File: src/rtl/word_game_pkg.sv
// Shared types and helpers for the word-game timer blocks: state encoding,
// BCD limits and a BCD conversion helper for decimal parameters.
package word_game_pkg;

  typedef enum logic [1:0] {
    IDLE    = 2'd0,
    RUN     = 2'd1,
    HOLD    = 2'd2,
    EXPIRED = 2'd3
  } state_e;

  localparam logic [7:0] BCD_MAX = 8'h99;

  // Two-digit BCD image of a small decimal value (0..99).
  function automatic logic [7:0] to_bcd2(input int unsigned value);
    logic [3:0] tens;
    logic [3:0] ones;
    tens = 4'((value / 10) % 10);
    ones = 4'(value % 10);
    return {tens, ones};
  endfunction

endpackage

File: src/rtl/bcd_counter2.sv
// Two-digit BCD counter with load, saturating increment and decrement that
// stops at zero. Priority: Reset/clear > load > inc > dec.
module bcd_counter2
  import word_game_pkg::*;
(
  input  logic       Clock,
  input  logic       Reset,
  input  logic       clear,
  input  logic       load,
  input  logic [7:0] load_value,
  input  logic       inc,
  input  logic       dec,
  output logic [7:0] value
);

  logic [7:0] value_q;
  logic [7:0] inc_value;
  logic [7:0] dec_value;

  always_comb begin
    inc_value = value_q;
    if (value_q != BCD_MAX) begin
      if (value_q[3:0] == 4'd9) inc_value = {value_q[7:4] + 4'd1, 4'd0};
      else                      inc_value = {value_q[7:4], value_q[3:0] + 4'd1};
    end
  end

  // Borrow from the tens digit so 10 steps down to 09, never 0F.
  always_comb begin
    dec_value = value_q;
    if (value_q != 8'h00) begin
      if (value_q[3:0] == 4'd0) dec_value = {value_q[7:4] - 4'd1, 4'd9};
      else                      dec_value = {value_q[7:4], value_q[3:0] - 4'd1};
    end
  end

  always_ff @(posedge Clock) begin
    if (Reset || clear) value_q <= 8'h00;
    else if (load)      value_q <= load_value;
    else if (inc)       value_q <= inc_value;
    else if (dec)       value_q <= dec_value;
  end

  assign value = value_q;

endmodule

File: src/rtl/word_round_timer.sv
// Per-word countdown timer and BCD score accumulator for the word game.
// Optional best-score tracking is built when WORD_TIMER_HIGH_SCORE_EN is defined.
module word_round_timer
  import word_game_pkg::*;
#(
  parameter int unsigned TICKS_PER_SEC = 50000000,
  parameter int unsigned ROUND_SECONDS = 10
) (
  input  logic       Clock,
  input  logic       Reset,
  input  logic       Start,
  input  logic       Enable,
  input  logic       Submit,
  input  logic       InScore,
  output logic       TimeOut,
  output logic       Running,
  output logic [7:0] SecondsLeft,
  output logic [7:0] Score,
  output logic [7:0] HighScore
);

  localparam int unsigned   PW        = $clog2(TICKS_PER_SEC);
  localparam logic [PW-1:0] PRE_LAST  = PW'(TICKS_PER_SEC - 1);
  localparam logic [7:0]    ROUND_BCD = to_bcd2(ROUND_SECONDS);

  state_e        state_q;
  logic [PW-1:0] prescaler_q;
  logic          timeout_q;
  logic          running_q;
  logic          inscore_q;
  logic          tick;
  logic          sec_load;
  logic          sec_dec;
  logic          score_inc;

  assign tick      = (state_q == RUN) && (prescaler_q == PRE_LAST);
  assign sec_load  = Start && Enable;
  // Submit freezes the countdown even on the tick cycle.
  assign sec_dec   = Start && !Enable && !Submit && tick;
  assign score_inc = InScore && !inscore_q;

  always_ff @(posedge Clock) begin
    if (Reset) begin
      state_q     <= IDLE;
      prescaler_q <= '0;
      timeout_q   <= 1'b0;
      running_q   <= 1'b0;
    end else if (!Start) begin
      state_q     <= IDLE;
      prescaler_q <= '0;
      timeout_q   <= 1'b0;
      running_q   <= 1'b0;
    end else if (Enable) begin
      state_q     <= RUN;
      prescaler_q <= '0;
      timeout_q   <= 1'b0;
      running_q   <= 1'b1;
    end else begin
      case (state_q)
        RUN: begin
          if (Submit) begin
            state_q   <= HOLD;
            running_q <= 1'b0;
          end else if (tick) begin
            prescaler_q <= '0;
            if (SecondsLeft == 8'h01) begin
              state_q   <= EXPIRED;
              timeout_q <= 1'b1;
              running_q <= 1'b0;
            end
          end else begin
            prescaler_q <= prescaler_q + PW'(1);
          end
        end
        default: ;
      endcase
    end
  end

  always_ff @(posedge Clock) begin
    if (Reset) inscore_q <= 1'b0;
    else       inscore_q <= InScore;
  end

  bcd_counter2 u_seconds (
    .Clock      (Clock),
    .Reset      (Reset),
    .clear      (!Start),
    .load       (sec_load),
    .load_value (ROUND_BCD),
    .inc        (1'b0),
    .dec        (sec_dec),
    .value      (SecondsLeft)
  );

  bcd_counter2 u_score (
    .Clock      (Clock),
    .Reset      (Reset),
    .clear      (!Start),
    .load       (1'b0),
    .load_value (8'h00),
    .inc        (score_inc),
    .dec        (1'b0),
    .value      (Score)
  );

`ifdef WORD_TIMER_HIGH_SCORE_EN
  logic       start_q;
  logic [7:0] high_q;

  // BCD compares correctly as plain binary since each digit is monotonic.
  always_ff @(posedge Clock) begin
    if (Reset) begin
      start_q <= 1'b0;
      high_q  <= 8'h00;
    end else begin
      start_q <= Start;
      if (start_q && !Start && (Score > high_q)) high_q <= Score;
    end
  end

  assign HighScore = high_q;
`else
  assign HighScore = 8'h00;
`endif

  assign TimeOut = timeout_q;
  assign Running = running_q;

endmodule

File: config.mk
export PLATFORM = ihp-sg13g2
export DESIGN_NAME = word_round_timer
export DESIGN_NICKNAME = d
export VERILOG_FILES = /design/src/rtl/word_game_pkg.sv /design/src/rtl/bcd_counter2.sv /design/src/rtl/word_round_timer.sv
export SDC_FILE = /design/constraint.sdc
export NUM_CORES = 1
export LEC_CHECK = 0
export ABC_CLOCK_PERIOD_IN_PS = 1650
export BUFFER_PORTS_ARGS = -buffer_cell sg13g2_buf_2
export CORE_AREA = 25 25 104 165
export CTS_BUF_LIST = sg13g2_buf_16
export CTS_CLUSTER_DIAMETER = 60
export DETAILED_ROUTE_END_ITERATION = 8
export DIE_AREA = 0 0 129 190
export PLACE_DENSITY = 0.67
export SYNTH_ARGS = -nofsm -noshare
export SYNTH_HDL_FRONTEND = slang
export SYNTH_SLANG_ARGS = --single-unit
File: constraint.sdc
create_clock -name Clock -period 1.65 [get_ports Clock]
set_input_delay 0.0825 -clock Clock [delete_from_list [all_inputs] [get_ports Clock]]
set_output_delay 0.0825 -clock Clock [all_outputs]
set_load 0.05 [all_outputs]
### After elaboration in Yosys (flattened, before gate mapping)

Index checks and enable logic that the tools add are counted.

* add/subtract/negate cells: 5
* eq/ne operators: 5
* mux-type cells: 16
* bitwise logic cells: 2
* reduce and logical (&&, ||, !) cells: 33

Operators with widths (count)
* $add A26 B1 Y26 const B: 1
* $eq A26 B26 Y1 const B: 1
* $mux W26: 1
* $mux W5: 4
* $reduce_and A3 Y1: 5
* $reduce_bool A2 Y1: 6
* $add A4 B1 Y4 const B: 2
* $eq A8 B1 Y1 const B: 1
* $ne A8 B8 Y1 const B: 1
* $reduce_bool A8 Y1: 1
* $sub A4 B1 Y4 const B: 2
* $mux W1: 7
* $logic_and A1 B1 Y1: 6
* $mux W2: 3
* $reduce_and A2 Y1: 3
* $reduce_bool A3 Y1: 2
* $eq A4 B4 Y1 const B: 1
* $logic_not A1 Y1: 4
* $logic_not A4 Y1: 1
* $mux W4: 1
* $reduce_and A4 Y1: 1
* $reduce_or A2 Y1: 2
* $reduce_or A3 Y1: 1
* $eq A2 B1 Y1 const B: 1
* 2 further kinds: 3

* register bits: 47
* bits of input ports: 6
* output and inout port bits: 26
* logic and storage cells: 72

### Longest topological paths before layout

Gate-level depths: netlist of the first run.

* word-level depth: 6
* depth in mapped cells: 7
* mapped depth without buffers: 5

### Modules after synthesis

A second synthesis of the first run with hierarchy kept.

* cell total of the unflattened synthesis: 418
* area total of the unflattened synthesis: 6130.4 um^2

Modules (own cells, without submodules)
* word_round_timer: times used 1, cells an instance 188, area each 3071.8 um^2, seq. area each 1518.7 um^2
* bcd_counter2: times used 2, cells an instance 115, area each 1529.3 um^2, seq. area each 391.9 um^2

### Worst setup path before layout of the first run

OpenSTA, ideal clock, no wires.

* path type: register to register
* start point: reg prescaler_q[1]
* end point: reg u_seconds.value_q[6], in the netlist u_seconds.value[6]
* library setup time: 0.122 ns
* data arrival time: 1.112 ns
* required time: 1.528 ns
* setup slack: 0.416 ns
* cell stages (with the launch flop): 7
* buffers on the path: 1
* period minus slack after synthesis: 1.234 ns
* cell sequence: dfrbpq_1 -> nand4_1 -> nor2_2 -> nand4_1 -> buf_2 -> nor4_2 -> mux2_1

* cells in the longest elaborated chain, start to end: 4

RTL lines
* from (decl): line word_round_timer.sv:27 `logic [PW-1:0] prescaler_q;`
* from (signal assigned): line word_round_timer.sv:72 `prescaler_q <= prescaler_q + PW'(1);`
* $eq A26 B26 Y1: line word_round_timer.sv:36 `assign tick = (state_q == RUN) && (prescaler_q == PRE_LAST);`
* $logic_and A1 B1 Y1: line word_round_timer.sv:36
* $logic_and A1 B1 Y1: line word_round_timer.sv:39 `assign sec_dec = Start && !Enable && !Submit && tick;`
* $reduce_and A3 Y1 (no line)
* to (signal assigned): line bcd_counter2.sv:39 `else if (load) value_q <= load_value;`
* to (signal assigned): line bcd_counter2.sv:40 `else if (inc) value_q <= inc_value;`
* to (signal assigned): line bcd_counter2.sv:41 `else if (dec) value_q <= dec_value;`
* to (decl): line bcd_counter2.sv:16 `logic [7:0] value_q;`

Every way passes these cells.
A chain may end at the register's enable or synchronous reset.

### Worst setup path after layout of the first run

* start point: reg prescaler_q[11]
* end point: reg prescaler_q[7]

* cells in the longest elaborated chain, start to end: 3

RTL lines
* $eq A26 B26 Y1: line word_round_timer.sv:36
* $logic_and A1 B1 Y1: line word_round_timer.sv:36
* $mux W26: line word_round_timer.sv:64 `end else if (tick) begin`

Every way passes these cells.

==> reports/results.txt, run 1 <==
Setup CP Type: flip-flop to flip-flop
fill cell count: 624
Synth Instances: 290
register area share after synthesis: 0.489
family with the most delay on the worst path: simple AND/OR/NAND/NOR gates
port buffer count: 23
via count: 2156
clock buffer depth: 2
CTS tree: done
Area Overhead vs Synth: 20.7%
Diodes inserted: 0
# setup viols final: 0
Critical Path End Type: flip-flop
Crit Path Max Fanout: 8
H-tree depth: 3
# Max-Cap Violations: 0
# DRC: 0
Inst Count DP: 366
cts hold-fix bufs: 0
Worst Tran Pin Value: 0.370 ns
Worst Path Arrival: 1.54 ns
Rel. slew slack: 0.853
gr ovfl total: 0
fmax: 0.664 GHz
clock sinks: 47
RSZ-0062 raised after global routing: no
critical path's slowest cell: nor4_1
Synth Warn #: 1
Clock Latency Late Sink: 0.16 ns
initial antenna violation count: 0
CTS root buffer: buf_16
max-slew violation count: 0
Die W: 129 um
Final period util: 0.913
Net Sw Frac: 0.147
slowest stage delay, CP: 0.32 ns
antenna-violating nets left: 0
library cells used by synthesis: 31
IO Count: 32
Flop pwr share: 0.561
DIE AREA: 24500 sq um
clock slew at reported path FFs: 0.02 ns
row cnt: 36
crit path time final: 1.51 ns
largest net degree at the start of global routing: 9
CTS resizes: 0
setup TNS: 0 ns
internal power: 2.36 mW
Avg WL per Cell: 22.7 um
crit path cell chain: or2_1, nor4_1, nand4_1, o21ai_1, buf_1, nor2_1
Hold Crit Class: input pin to flip-flop
Critical Path Source Type: flip-flop
initial core utilization: 0.443
Vias/cell: 5.73
Tap Cells: 0
max-fanout violation count: 0
Pre-Repair DR Iteration Count: 4
nets: 383
die height: 190 um
power density cells: 487 nW/um^2
Hold Fails Final Rpt: 0
Inserted Clock Buffers: 9
Main synth FF type: dfrbpq_1
layout cell share with drive strength beyond 1: 0.0957
Crit path required time: 1.69 ns
mapped cell area: 4710 sq um
Yosys reg bits: 47
Logic pwr share: 0.031
number of global-route vias before repair: 2070
routability cong.: 0.493
1st-iter DRT viols: 160
Register Area: 2300 sq um
crit path buf inv count: 1
post-CTS setup buffers: 0
Peak VDD IR: 2480 uV
Final Instance Count excl. Fillers: 376
final WL: 8550 um
dpl hpwl: 6730 um
sw power: 0.408 mW
gr usage total: 0.0497
Avg Cell Area, Syn: 16.2 sq um
area occupied by multi-input gates: 2160 sq um
Leak: 332 nW
Setup Skew: 0.00156 ns
first-pass GRT wire length: 13600 um
CORE AREA: 10600 sq um
Clk pwr share: 0.407
run status: complete, no violations
==> area by class of cell <==
cell class	instances	area share
sequential	47	0.405
multi-input combinational	210	0.380
clock buffer	9	0.0718
tie	55	0.0702
timing repair buffer	40	0.0584
inverter	14	0.0134
clock inverter	1	0.000957
==> logic make-up after synthesis <==
kind of cell	share of synthesized area
other	0.00308
buffers and inverters	0.0493
multiplexers	0.0116
flip-flops	0.489
XOR/XNOR	0.0801
AO/OA/AOI/OAI	0.0528
AND/OR/NAND/NOR	0.315
==> metrics by stage <==
| step | cell area (sq um) | hold slack [ns] | utilization | total power, mW | setup WS (ns) |
|---|---|---|---|---|---|
| after global placement | 5270 | 0.213 | 0.495 | 1.65 | 0.188 |
| after floorplan | 5100 | 0.135 | - | 1.64 | 0.416 |
| after detailed placement | 5270 | 0.222 | 0.495 | 1.65 | 0.190 |
| final | 5690 | 0.0525 | 0.534 | 2.77 | 0.143 |
| after CTS | 5690 | 0.0431 | 0.534 | 2.79 | 0.175 |
| after global routing | 5690 | 0.0507 | 0.534 | 2.84 | 0.0159 |
==> cell usage after synthesis, drive strengths merged (12+ instances only) <==
cell type	count	area [sq um]
dfrbpq	47	2300
nor2	38	279
nand4	21	229
buf	17	156
a21oi	15	136
inv	14	76.2
xor2	14	203
nand2	13	94.3
nor3	12	109
nor4	12	163
xnor2	12	174
==> registers in the layout (all words and copies together) (netlist names) <==
signal	cells
state_q	2
Running	1
u_seconds.value	8
inscore_q	1
TimeOut	1
u_score.value	8
prescaler_q	26
==> power groups by stage <==
stage / combinational (mW) / clock [mW] / sequential, mW
detailed placement: 0.0836 / 0 / 1.57
global placement: 0.0835 / 0 / 1.57
CTS: 0.0842 / 1.15 / 1.56
floorplan: 0.0630 / 0 / 1.57
finish: 0.0873 / 1.13 / 1.56
global route: 0.0972 / 1.18 / 1.56
==> per-layer routing <==
| metal | track usage | share of wire | routed length [um] | vias to the layer above |
|---|---|---|---|---|
| Metal1 | - | - | - | 1160 |
| Metal4 | 0 | 0.024 | 201 | 2 |
| Metal5 | 0 | 0.00070 | 6 | - |
| Metal3 | 0.0598 | 0.35 | 2970 | 48 |
| Metal2 | 0.148 | 0.63 | 5370 | 946 |
==> path summary, 6_finish.rpt <==
kind / slack, ns / from / to / depth (start not counted)
max reg2reg: 0.14 / prescaler_q[11]$_SDFFE_PP0P_ / prescaler_q[7]$_SDFFE_PP0P_ / 6
min reg2reg: 0.29 / TimeOut$_SDFFE_PP0P_ / TimeOut$_SDFFE_PP0P_ / 2
max: 0.14 / prescaler_q[11]$_SDFFE_PP0P_ / prescaler_q[7]$_SDFFE_PP0P_ / 6
min: 0.05 / Reset / inscore_q$_SDFF_PP0_ / 2
==> layout by cell type (no fill, tap or decap) <==
cell,n
nor4_2,3
nor2_2,1
buf_16,9
tielo,8
or3_1,5
xor2_1,14
a21o_1,1
or2_1,5
xnor2_1,12
nor4_1,9
nand3b_1,3
nand2b_1,10
and3_1,4
tiehi,47
and4_1,6
nand3_1,11
buf_1,17
nand2_1,13
mux2_1,3
nand4_1,21
nor2b_1,6
or4_1,1
inv_1,15
o21ai_1,11
and2_1,7
a21oi_1,15
nor3_1,12
dfrbpq_1,47
buf_2,23
nor2_1,37
(Power assumes the default switching activity.)
==> run 2, diff against run 1 <==
Settings changed: ABC_AREA from default to 1, CORE_AREA 25 25 104 165 to 25 25 139 119, DIE_AREA 0 0 129 190 to 0 0 164 144, PLACE_DENSITY 0.67 to 0.68.
==> run 2 against run 1 <==
Clock skew is essentially flat. Wire length shrank 13%. Largest cell class unchanged. Sequential power is essentially flat. Cell count grew 9.6%. Flip-flop and latch count is the same. Global-route usage shrank 0.39 points. Register-to-register slack gained 0.14 ns. Non-clock buffer count shrank 12. Critical endpoint is now prescaler_q[21]$_SDFFE_PP0P_. Worst hold slack lost 0.0040 ns. Largest power group unchanged. Count of clock-buffer cells in the layout is the same. Synthesized cell count grew 14%. Cell area shrank 2.8%.
==> reports/results.txt, run 2 <==
Worst Path Arrival: 1.41 ns (-0.13 ns)
Synth Instances: 331 (+14%)
most frequent cells in the layout: nor2_1 (62), nand2_1 (62), dfrbpq_1 (47), tiehi (47), inv_1 (41)
pre-CTS setup slack: 0.202 ns (+0.0123 ns)
clock buffer depth: 2 (unchanged)
clock sinks: 47 (unchanged)
power density cells: 502 nW/um^2 (+2.9%)
Rel. slew slack: 0.895 (+0.0425)
CORE AREA: 10300 sq um (-3.5%)
first-pass GRT wire length: 12300 um (-9.0%)
Crit Path Max Fanout: 8 (unchanged)
Critical Path Source Type: flip-flop
run status: complete, no violations
via count: 2083 (-3.4%)
gr ovfl total: 0 (unchanged)
# Max-Cap Violations: 0 (unchanged)
H-tree depth: 3 (unchanged)
Die W: 164 um (+27%)
port buffer count: 23 (unchanged)
CTS root buffer: buf_16
max-slew violation count: 0 (unchanged)
setup ws final: 0.287 ns (+0.143 ns)
initial core utilization: 0.443 (about the same)
row cnt: 24 (-33%)
Diodes inserted: 0 (unchanged)
crit path time final: 1.36 ns (-0.143 ns)
initial antenna violation count: 0 (unchanged)
IO Count: 32 (unchanged)
number of flip-flops in the largest register: 26 (unchanged)
Vias/cell: 5.06 (-12%)
Post-synth top cells: nand2_1 (62), nor2_1 (62), dfrbpq_1 (47)
# setup viols final: 0 (unchanged)
number of global-route vias before repair: 2167 (+4.7%)
CTS tree: done
Yosys reg bits: 47 (unchanged)
Hold Crit Class: input pin to flip-flop
Worst Tran Pin Value: 0.263 ns (-0.106 ns)
Synth top area share: 0.506 (+0.0173)
cts hold-fix bufs: 0 (unchanged)
Critical path origin: prescaler_q[22]$_SDFFE_PP0P_
worst hold slack: 0.0485 ns (-0.00402 ns)
largest net degree at the start of global routing: 9 (unchanged)
Crit path required time: 1.70 ns (about the same)
fill cell count: 619 (-0.80%)
Critical Path End Type: flip-flop
gr usage total: 0.0458 (-0.00385)
Inst Count DP: 400 (+9.3%)
nets: 419 (+9.4%)
final WL: 7440 um (-13%)
DIE AREA: 23600 sq um (-3.6%)
Reg with most FFs: prescaler_q
Hold Fails Final Rpt: 0 (unchanged)
Avg WL per Cell: 18.1 um (-21%)
Pre-Repair DR Iteration Count: 4 (unchanged)
Area Overhead vs Synth: 21.5%
register area share after synthesis: 0.506 (+0.0173)
max-fanout violation count: 0 (unchanged)
CTS resizes: 0 (unchanged)
dpl hpwl: 5950 um (-12%)
Final Instance Count excl. Fillers: 412 (+9.6%)
Tap Cells: 0 (unchanged)
# DRC: 0 (unchanged)
antenna-violating nets left: 0 (unchanged)
routability cong.: 0.480 (-2.6%)
Setup Skew: 0.00186 ns (+0.000297 ns)
Clock Latency Late Sink: 0.16 ns (about the same)
setup TNS: 0 ns (unchanged)
Placed Area: 5090 sq um (-3.4%)
Setup CP Type: flip-flop to flip-flop
largest area contributor in the netlist: dfrbpq_1
top cells by area, synth: dfrbpq_1 (51%), nand2_1 (9.9%), nor2_1 (9.9%)
Avg Cell Area, Syn: 13.7 sq um (-15%)
Leak: 312 nW (-5.9%)
1st-iter DRT viols: 91 (-43%)
Final period util: 0.826 (-0.0868)
RSZ-0062 raised after global routing: no
clock slew at reported path FFs: 0.02 ns (about the same)
die height: 144 um (-24%)
Inserted Clock Buffers: 9 (unchanged)
Main synth FF type: dfrbpq_1
layout cell share with drive strength beyond 1: 0.109 (+0.0135)
R2R Path Start: prescaler_q[22]$_SDFFE_PP0P_
min-delay src: Reset
fin area: 5530 sq um (-2.8%)
Peak VDD IR: 10100 uV (+310%)
mapped cell area: 4550 sq um (-3.4%)
fmax: 0.733 GHz (+11%)
Synth Warn #: 1 (unchanged)
post-CTS setup buffers: 0 (unchanged)
library cells used by synthesis: 21 (-32%)
-- run 2: cell types whose count changed after synthesis, sizes merged, moves of 9 or more --
cell,before,now
nor2,38,66
inv,14,41
nor3,12,37
nor4,12,0
nand2,13,63
xnor2,12,3
nand4,21,0
xor2,14,0
-- run 2: layout make-up --
type,instances,area [sq um],area share
multi-input combinational,231,1930,0.350
clock buffer,9,408,0.0738
inverter,41,229,0.0414
tie,55,399,0.0722
clock inverter,1,5.44,0.000985
timing repair buffer,28,252,0.0456
sequential,47,2300,0.416
-- run 2: worst paths after layout --
check / end / slack (ns) / cells past startpoint
max reg2reg: prescaler_q[21]$_SDFFE_PP0P_ / 0.29 / 9
min: inscore_q$_SDFF_PP0_ / 0.05 / 2
max: prescaler_q[21]$_SDFFE_PP0P_ / 0.29 / 9
min reg2reg: u_seconds.value[7]$_SDFFE_PP0P_ / 0.30 / 2
-- run 2: through the flow --
step / total power, mW / utilization
final: 2.77 / 0.538
after global routing: 2.85 / 0.538
after CTS: 2.79 / 0.536
after detailed placement: 1.64 / 0.496
after global placement: 1.64 / 0.496
after floorplan: 1.63 / -
-- run 2: power breakdown --
group          switching [mW]  internal (mW)  total (mW)
Sequential            0.00358           1.55        1.56
Clock                   0.345          0.793        1.14
Combinational          0.0637         0.0155      0.0792
-- run 2: worst max-delay path, stage by stage, from the launching register on --
cell and delay [ns]:
dfrbpq_1 0.19, nand2_1 0.10, nor2_1 0.14, nand2_1 0.11
nor2_1 0.14, nand3_1 0.13, nand2_1 0.20, inv_1 0.14
nand2_1 0.07, nor2_2 0.04
-- run 2: routing by layer --
metal / vias to the layer above / GRT usage / wire (um)
Metal5: - / 0 / 0
Metal4: 0 / 0 / 21
Metal3: 12 / 0.0757 / 3290
Metal2: 888 / 0.111 / 4130
Metal1: 1183 / - / -
-- run 2: cells by family (layout without fill, tap and decap cells) --
kind of cell	after synthesis	after routing	share of synthesized area
AO/OA/AOI/OAI	23	23	0.0459
XOR/XNOR	3	3	0.00957
buffers and inverters	51	79	0.0662
flip-flops	47	47	0.506
other	2	55	0.00319
AND/OR/NAND/NOR	205	205	0.369
==> run 3, diff against run 2 <==
Settings changed: ABC_CLOCK_PERIOD_IN_PS 1650 to 1100, PLACE_DENSITY 0.68 to 0.7.
Clock period 1.65 ns to 1.1 ns, I/O delays scaled along.
==> run 3 against run 2 <==
The flow now finishes with violations (setup timing). Cell area rose by 18%. Wire length rose by 19%. Critical path depth rose by 2. Global-route usage rose by 0.49 points. Register-to-register slack got worse by 0.39 ns. Power rose by 53%. Clock skew barely moved. Flip-flop and latch count did not move. Clock power rose by 54%. Count of clock-buffer cells in the layout did not move. Via count rose by 17%. Cell count rose by 23%. Critical path type unchanged. Largest power group unchanged.
==> reports/results.txt, run 3 (same netlist as run 2, synthesis figures left out) <==
run status: finished, violations left
violated checks: setup timing
CTS tree: done
Inserted Clock Buffers: 9 (unchanged)
Net Sw Frac: 0.154 (+0.00556)
dpl hpwl: 6680 um (+12%)
number of flip-flops in the largest register: 26 (unchanged)
Flop pwr share: 0.552 (-0.009)
DR WL Metal4: 247 um (+1100%)
Rel. slew slack: 0.931 (+0.0361)
Crit Path Max Fanout: 4 (-4)
Die W: 164 um (unchanged)
antenna-violating nets left: 0 (unchanged)
largest net degree at the start of global routing: 9 (unchanged)
row cnt: 24 (unchanged)
Hold Crit Class: input pin to flip-flop
# Max-Cap Violations: 0 (unchanged)
die height: 144 um (unchanged)
Area Overhead vs Synth: 43.2%
Final period util: 1.10 (+0.271)
Setup Skew: 0.00162 ns (-0.000235 ns)
FF-to-FF setup slack: -0.11 ns (-0.39 ns)
max-slew violation count: 0 (unchanged)
Pwr Total: 4.24 mW (+53%)
Logic pwr share: 0.035 (+0.006)
Diodes inserted: 0 (unchanged)
initial core utilization: 0.443 (unchanged)
layout cell share with drive strength beyond 1: 0.244 (+0.134)
# setup viols final: 28 (+28)
Metal3 wire length: 3520 um (+7.0%)
port buffer count: 23 (unchanged)
routability cong.: 0.483 (+0.54%)
family with the most delay on the worst path: simple AND/OR/NAND/NOR gates
critical path's slowest cell: dfrbpq_2
min-delay src: InScore
crit path time final: 1.21 ns (-0.156 ns)
Reg with most FFs: prescaler_q
initial antenna violation count: 0 (unchanged)
CTS root buffer: buf_16
fmax: 0.828 GHz (+13%)
Hold Fails Final Rpt: 0 (unchanged)
first-pass GRT wire length: 14000 um (+13%)
clock sinks: 47 (unchanged)
capturing point of the worst reg2reg path: prescaler_q[14]$_SDFFE_PP0P_
Critical Path End Type: flip-flop
Clk pwr share: 0.413 (+0.003)
sw power: 0.653 mW (+58%)
Worst Path Arrival: 1.25 ns (-0.16 ns)
worst hold slack: 0.0572 ns (+0.00868 ns)
number of global-route vias before repair: 2440 (+13%)
crit path cell chain: inv_4, nor2_2, nand3_1, buf_1, nor3_2, nand2_2, nor3_2, inv_1, nor2b_2, nor2_2, nor2_1
wl on Metal2: 5080 um (+23%)
H-tree depth: 3 (unchanged)
DIE AREA: 23600 sq um (unchanged)
most frequent cells in the layout: buf_1 (78), tiehi (47), nand2_1 (47), inv_1 (45), nor2_1 (44)
Worst Tran Pin Value: 0.173 ns (-0.0905 ns)
Peak VDD IR: 11400 uV (+14%)
via count: 2434 (+17%)
internal power: 3.58 mW (+52%)
gr ovfl total: 0 (unchanged)
RSZ-0062 raised after global routing: yes
setup ws final: -0.107 ns (-0.394 ns)
slowest stage delay, CP: 0.19 ns (about the same)
clock slew at reported path FFs: 0.02 ns (about the same)
Tap Cells: 0 (unchanged)
# DRC: 0 (unchanged)
Leak: 274 nW (-12%)
IO Count: 32 (unchanged)
gr usage total: 0.0507 (+0.00488)
R2R Path Start: state_q[0]$_SDFFE_PP0P_
Crit path required time: 1.14 ns (-0.56 ns)
Avg WL per Cell: 17.5 um (-3.0%)
hold path cells: 3 (+1)
crit path buf inv count: 3 (+2)
Hold Crit Endpoint: inscore_q$_SDFF_PP0_
CORE AREA: 10300 sq um (unchanged)
Pre-Repair DR Iteration Count: 4 (unchanged)
power density cells: 650 nW/um^2 (+30%)
nets: 506 (+21%)
1st-iter DRT viols: 109 (+20%)
FF-to-FF path depth: 11 (+2)
final WL: 8850 um (+19%)
Setup CP Type: flip-flop to flip-flop
most common cell after layout, fill and taps aside: buf_1
Vias/cell: 4.82 (-4.7%)
max-fanout violation count: 0 (unchanged)
Critical Path Source Type: flip-flop
clock buffer depth: 2 (unchanged)
Clock Latency Late Sink: 0.16 ns (about the same)
## run 3: worst max path at each step
| stage | end | cells past startpoint | from | slack [ns] |
|---|---|---|---|---|
| floorplan | prescaler_q[21]$_SDFFE_PP0P_ | 9 | state_q[0]$_SDFFE_PP0P_ | -0.08 |
| CTS | prescaler_q[24]$_SDFFE_PP0P_ | 10 | state_q[0]$_SDFFE_PP0P_ | -0.07 |
| global placement | u_seconds.value[6]$_SDFFE_PP0P_ | 9 | prescaler_q[21]$_SDFFE_PP0P_ | -0.08 |
| global route | prescaler_q[14]$_SDFFE_PP0P_ | 11 | state_q[0]$_SDFFE_PP0P_ | -0.21 |
| finish | prescaler_q[14]$_SDFFE_PP0P_ | 11 | state_q[0]$_SDFFE_PP0P_ | -0.11 |
| detailed placement | u_seconds.value[6]$_SDFFE_PP0P_ | 9 | prescaler_q[21]$_SDFFE_PP0P_ | -0.13 |
## run 3: worst reg2reg max path, delay by kind of cell (launching register included)
family	cells	stage delay, ns
buffers and inverters	3	0.19
and+or+nand+nor	8	0.70
DFF	1	0.19
## run 3: routing by layer
metal,up-vias,track usage,share of wire
Metal4,0,0,0.028
Metal2,1023,0.127,0.57
Metal1,1357,-,-
Metal3,54,0.0802,0.40
Metal5,-,0,0
## run 3: cell type report
type                            instances  area [sq um]
Sequential cell                        47          2330
Clock buffer                            9           408
Fill cell                             526          3760
Multi-Input combinational cell        231          2140
Clock inverter                          7          38.1
Tie cell                               55           399
Inverter                               41           236
Timing Repair Buffer                  115           969
## run 3: metrics by stage
| stage | std cells | cell area, sq um | util | setup WS, ns | setup TNS [ns] |
|---|---|---|---|---|---|
| 2_1_floorplan | 384 | 4950 | - | -0.0826 | -0.327 |
| 3_3_place_gp | 475 | 5680 | 0.553 | -0.0788 | -0.822 |
| 3_5_place_dp | 475 | 5680 | 0.553 | -0.133 | -1.72 |
| 4_1_cts | 498 | 6270 | 0.610 | -0.0684 | -0.610 |
| 5_1_grt | 505 | 6520 | 0.634 | -0.213 | -4.29 |
| 6_report | 505 | 6520 | 0.634 | -0.107 | -1.67 |
## run 3: power groups by stage
stage | Sequential (mW) | Clock [mW] | Combinational, mW
2_1_floorplan | 2.36 | 0 | 0.0852
4_1_cts | 2.34 | 1.78 | 0.133
3_3_place_gp | 2.35 | 0 | 0.126
3_5_place_dp | 2.36 | 0 | 0.128
5_1_grt | 2.34 | 1.85 | 0.164
6_report | 2.34 | 1.75 | 0.148
## run 3: timing repair
action,4_1_cts,5_1_grt
pin swaps,7,18
endpoints found under the setup margin,30,32
endpoints found under the hold margin,1,0
hold buffers,1,0
setup buffers,7,8
gates resized for setup,23,45
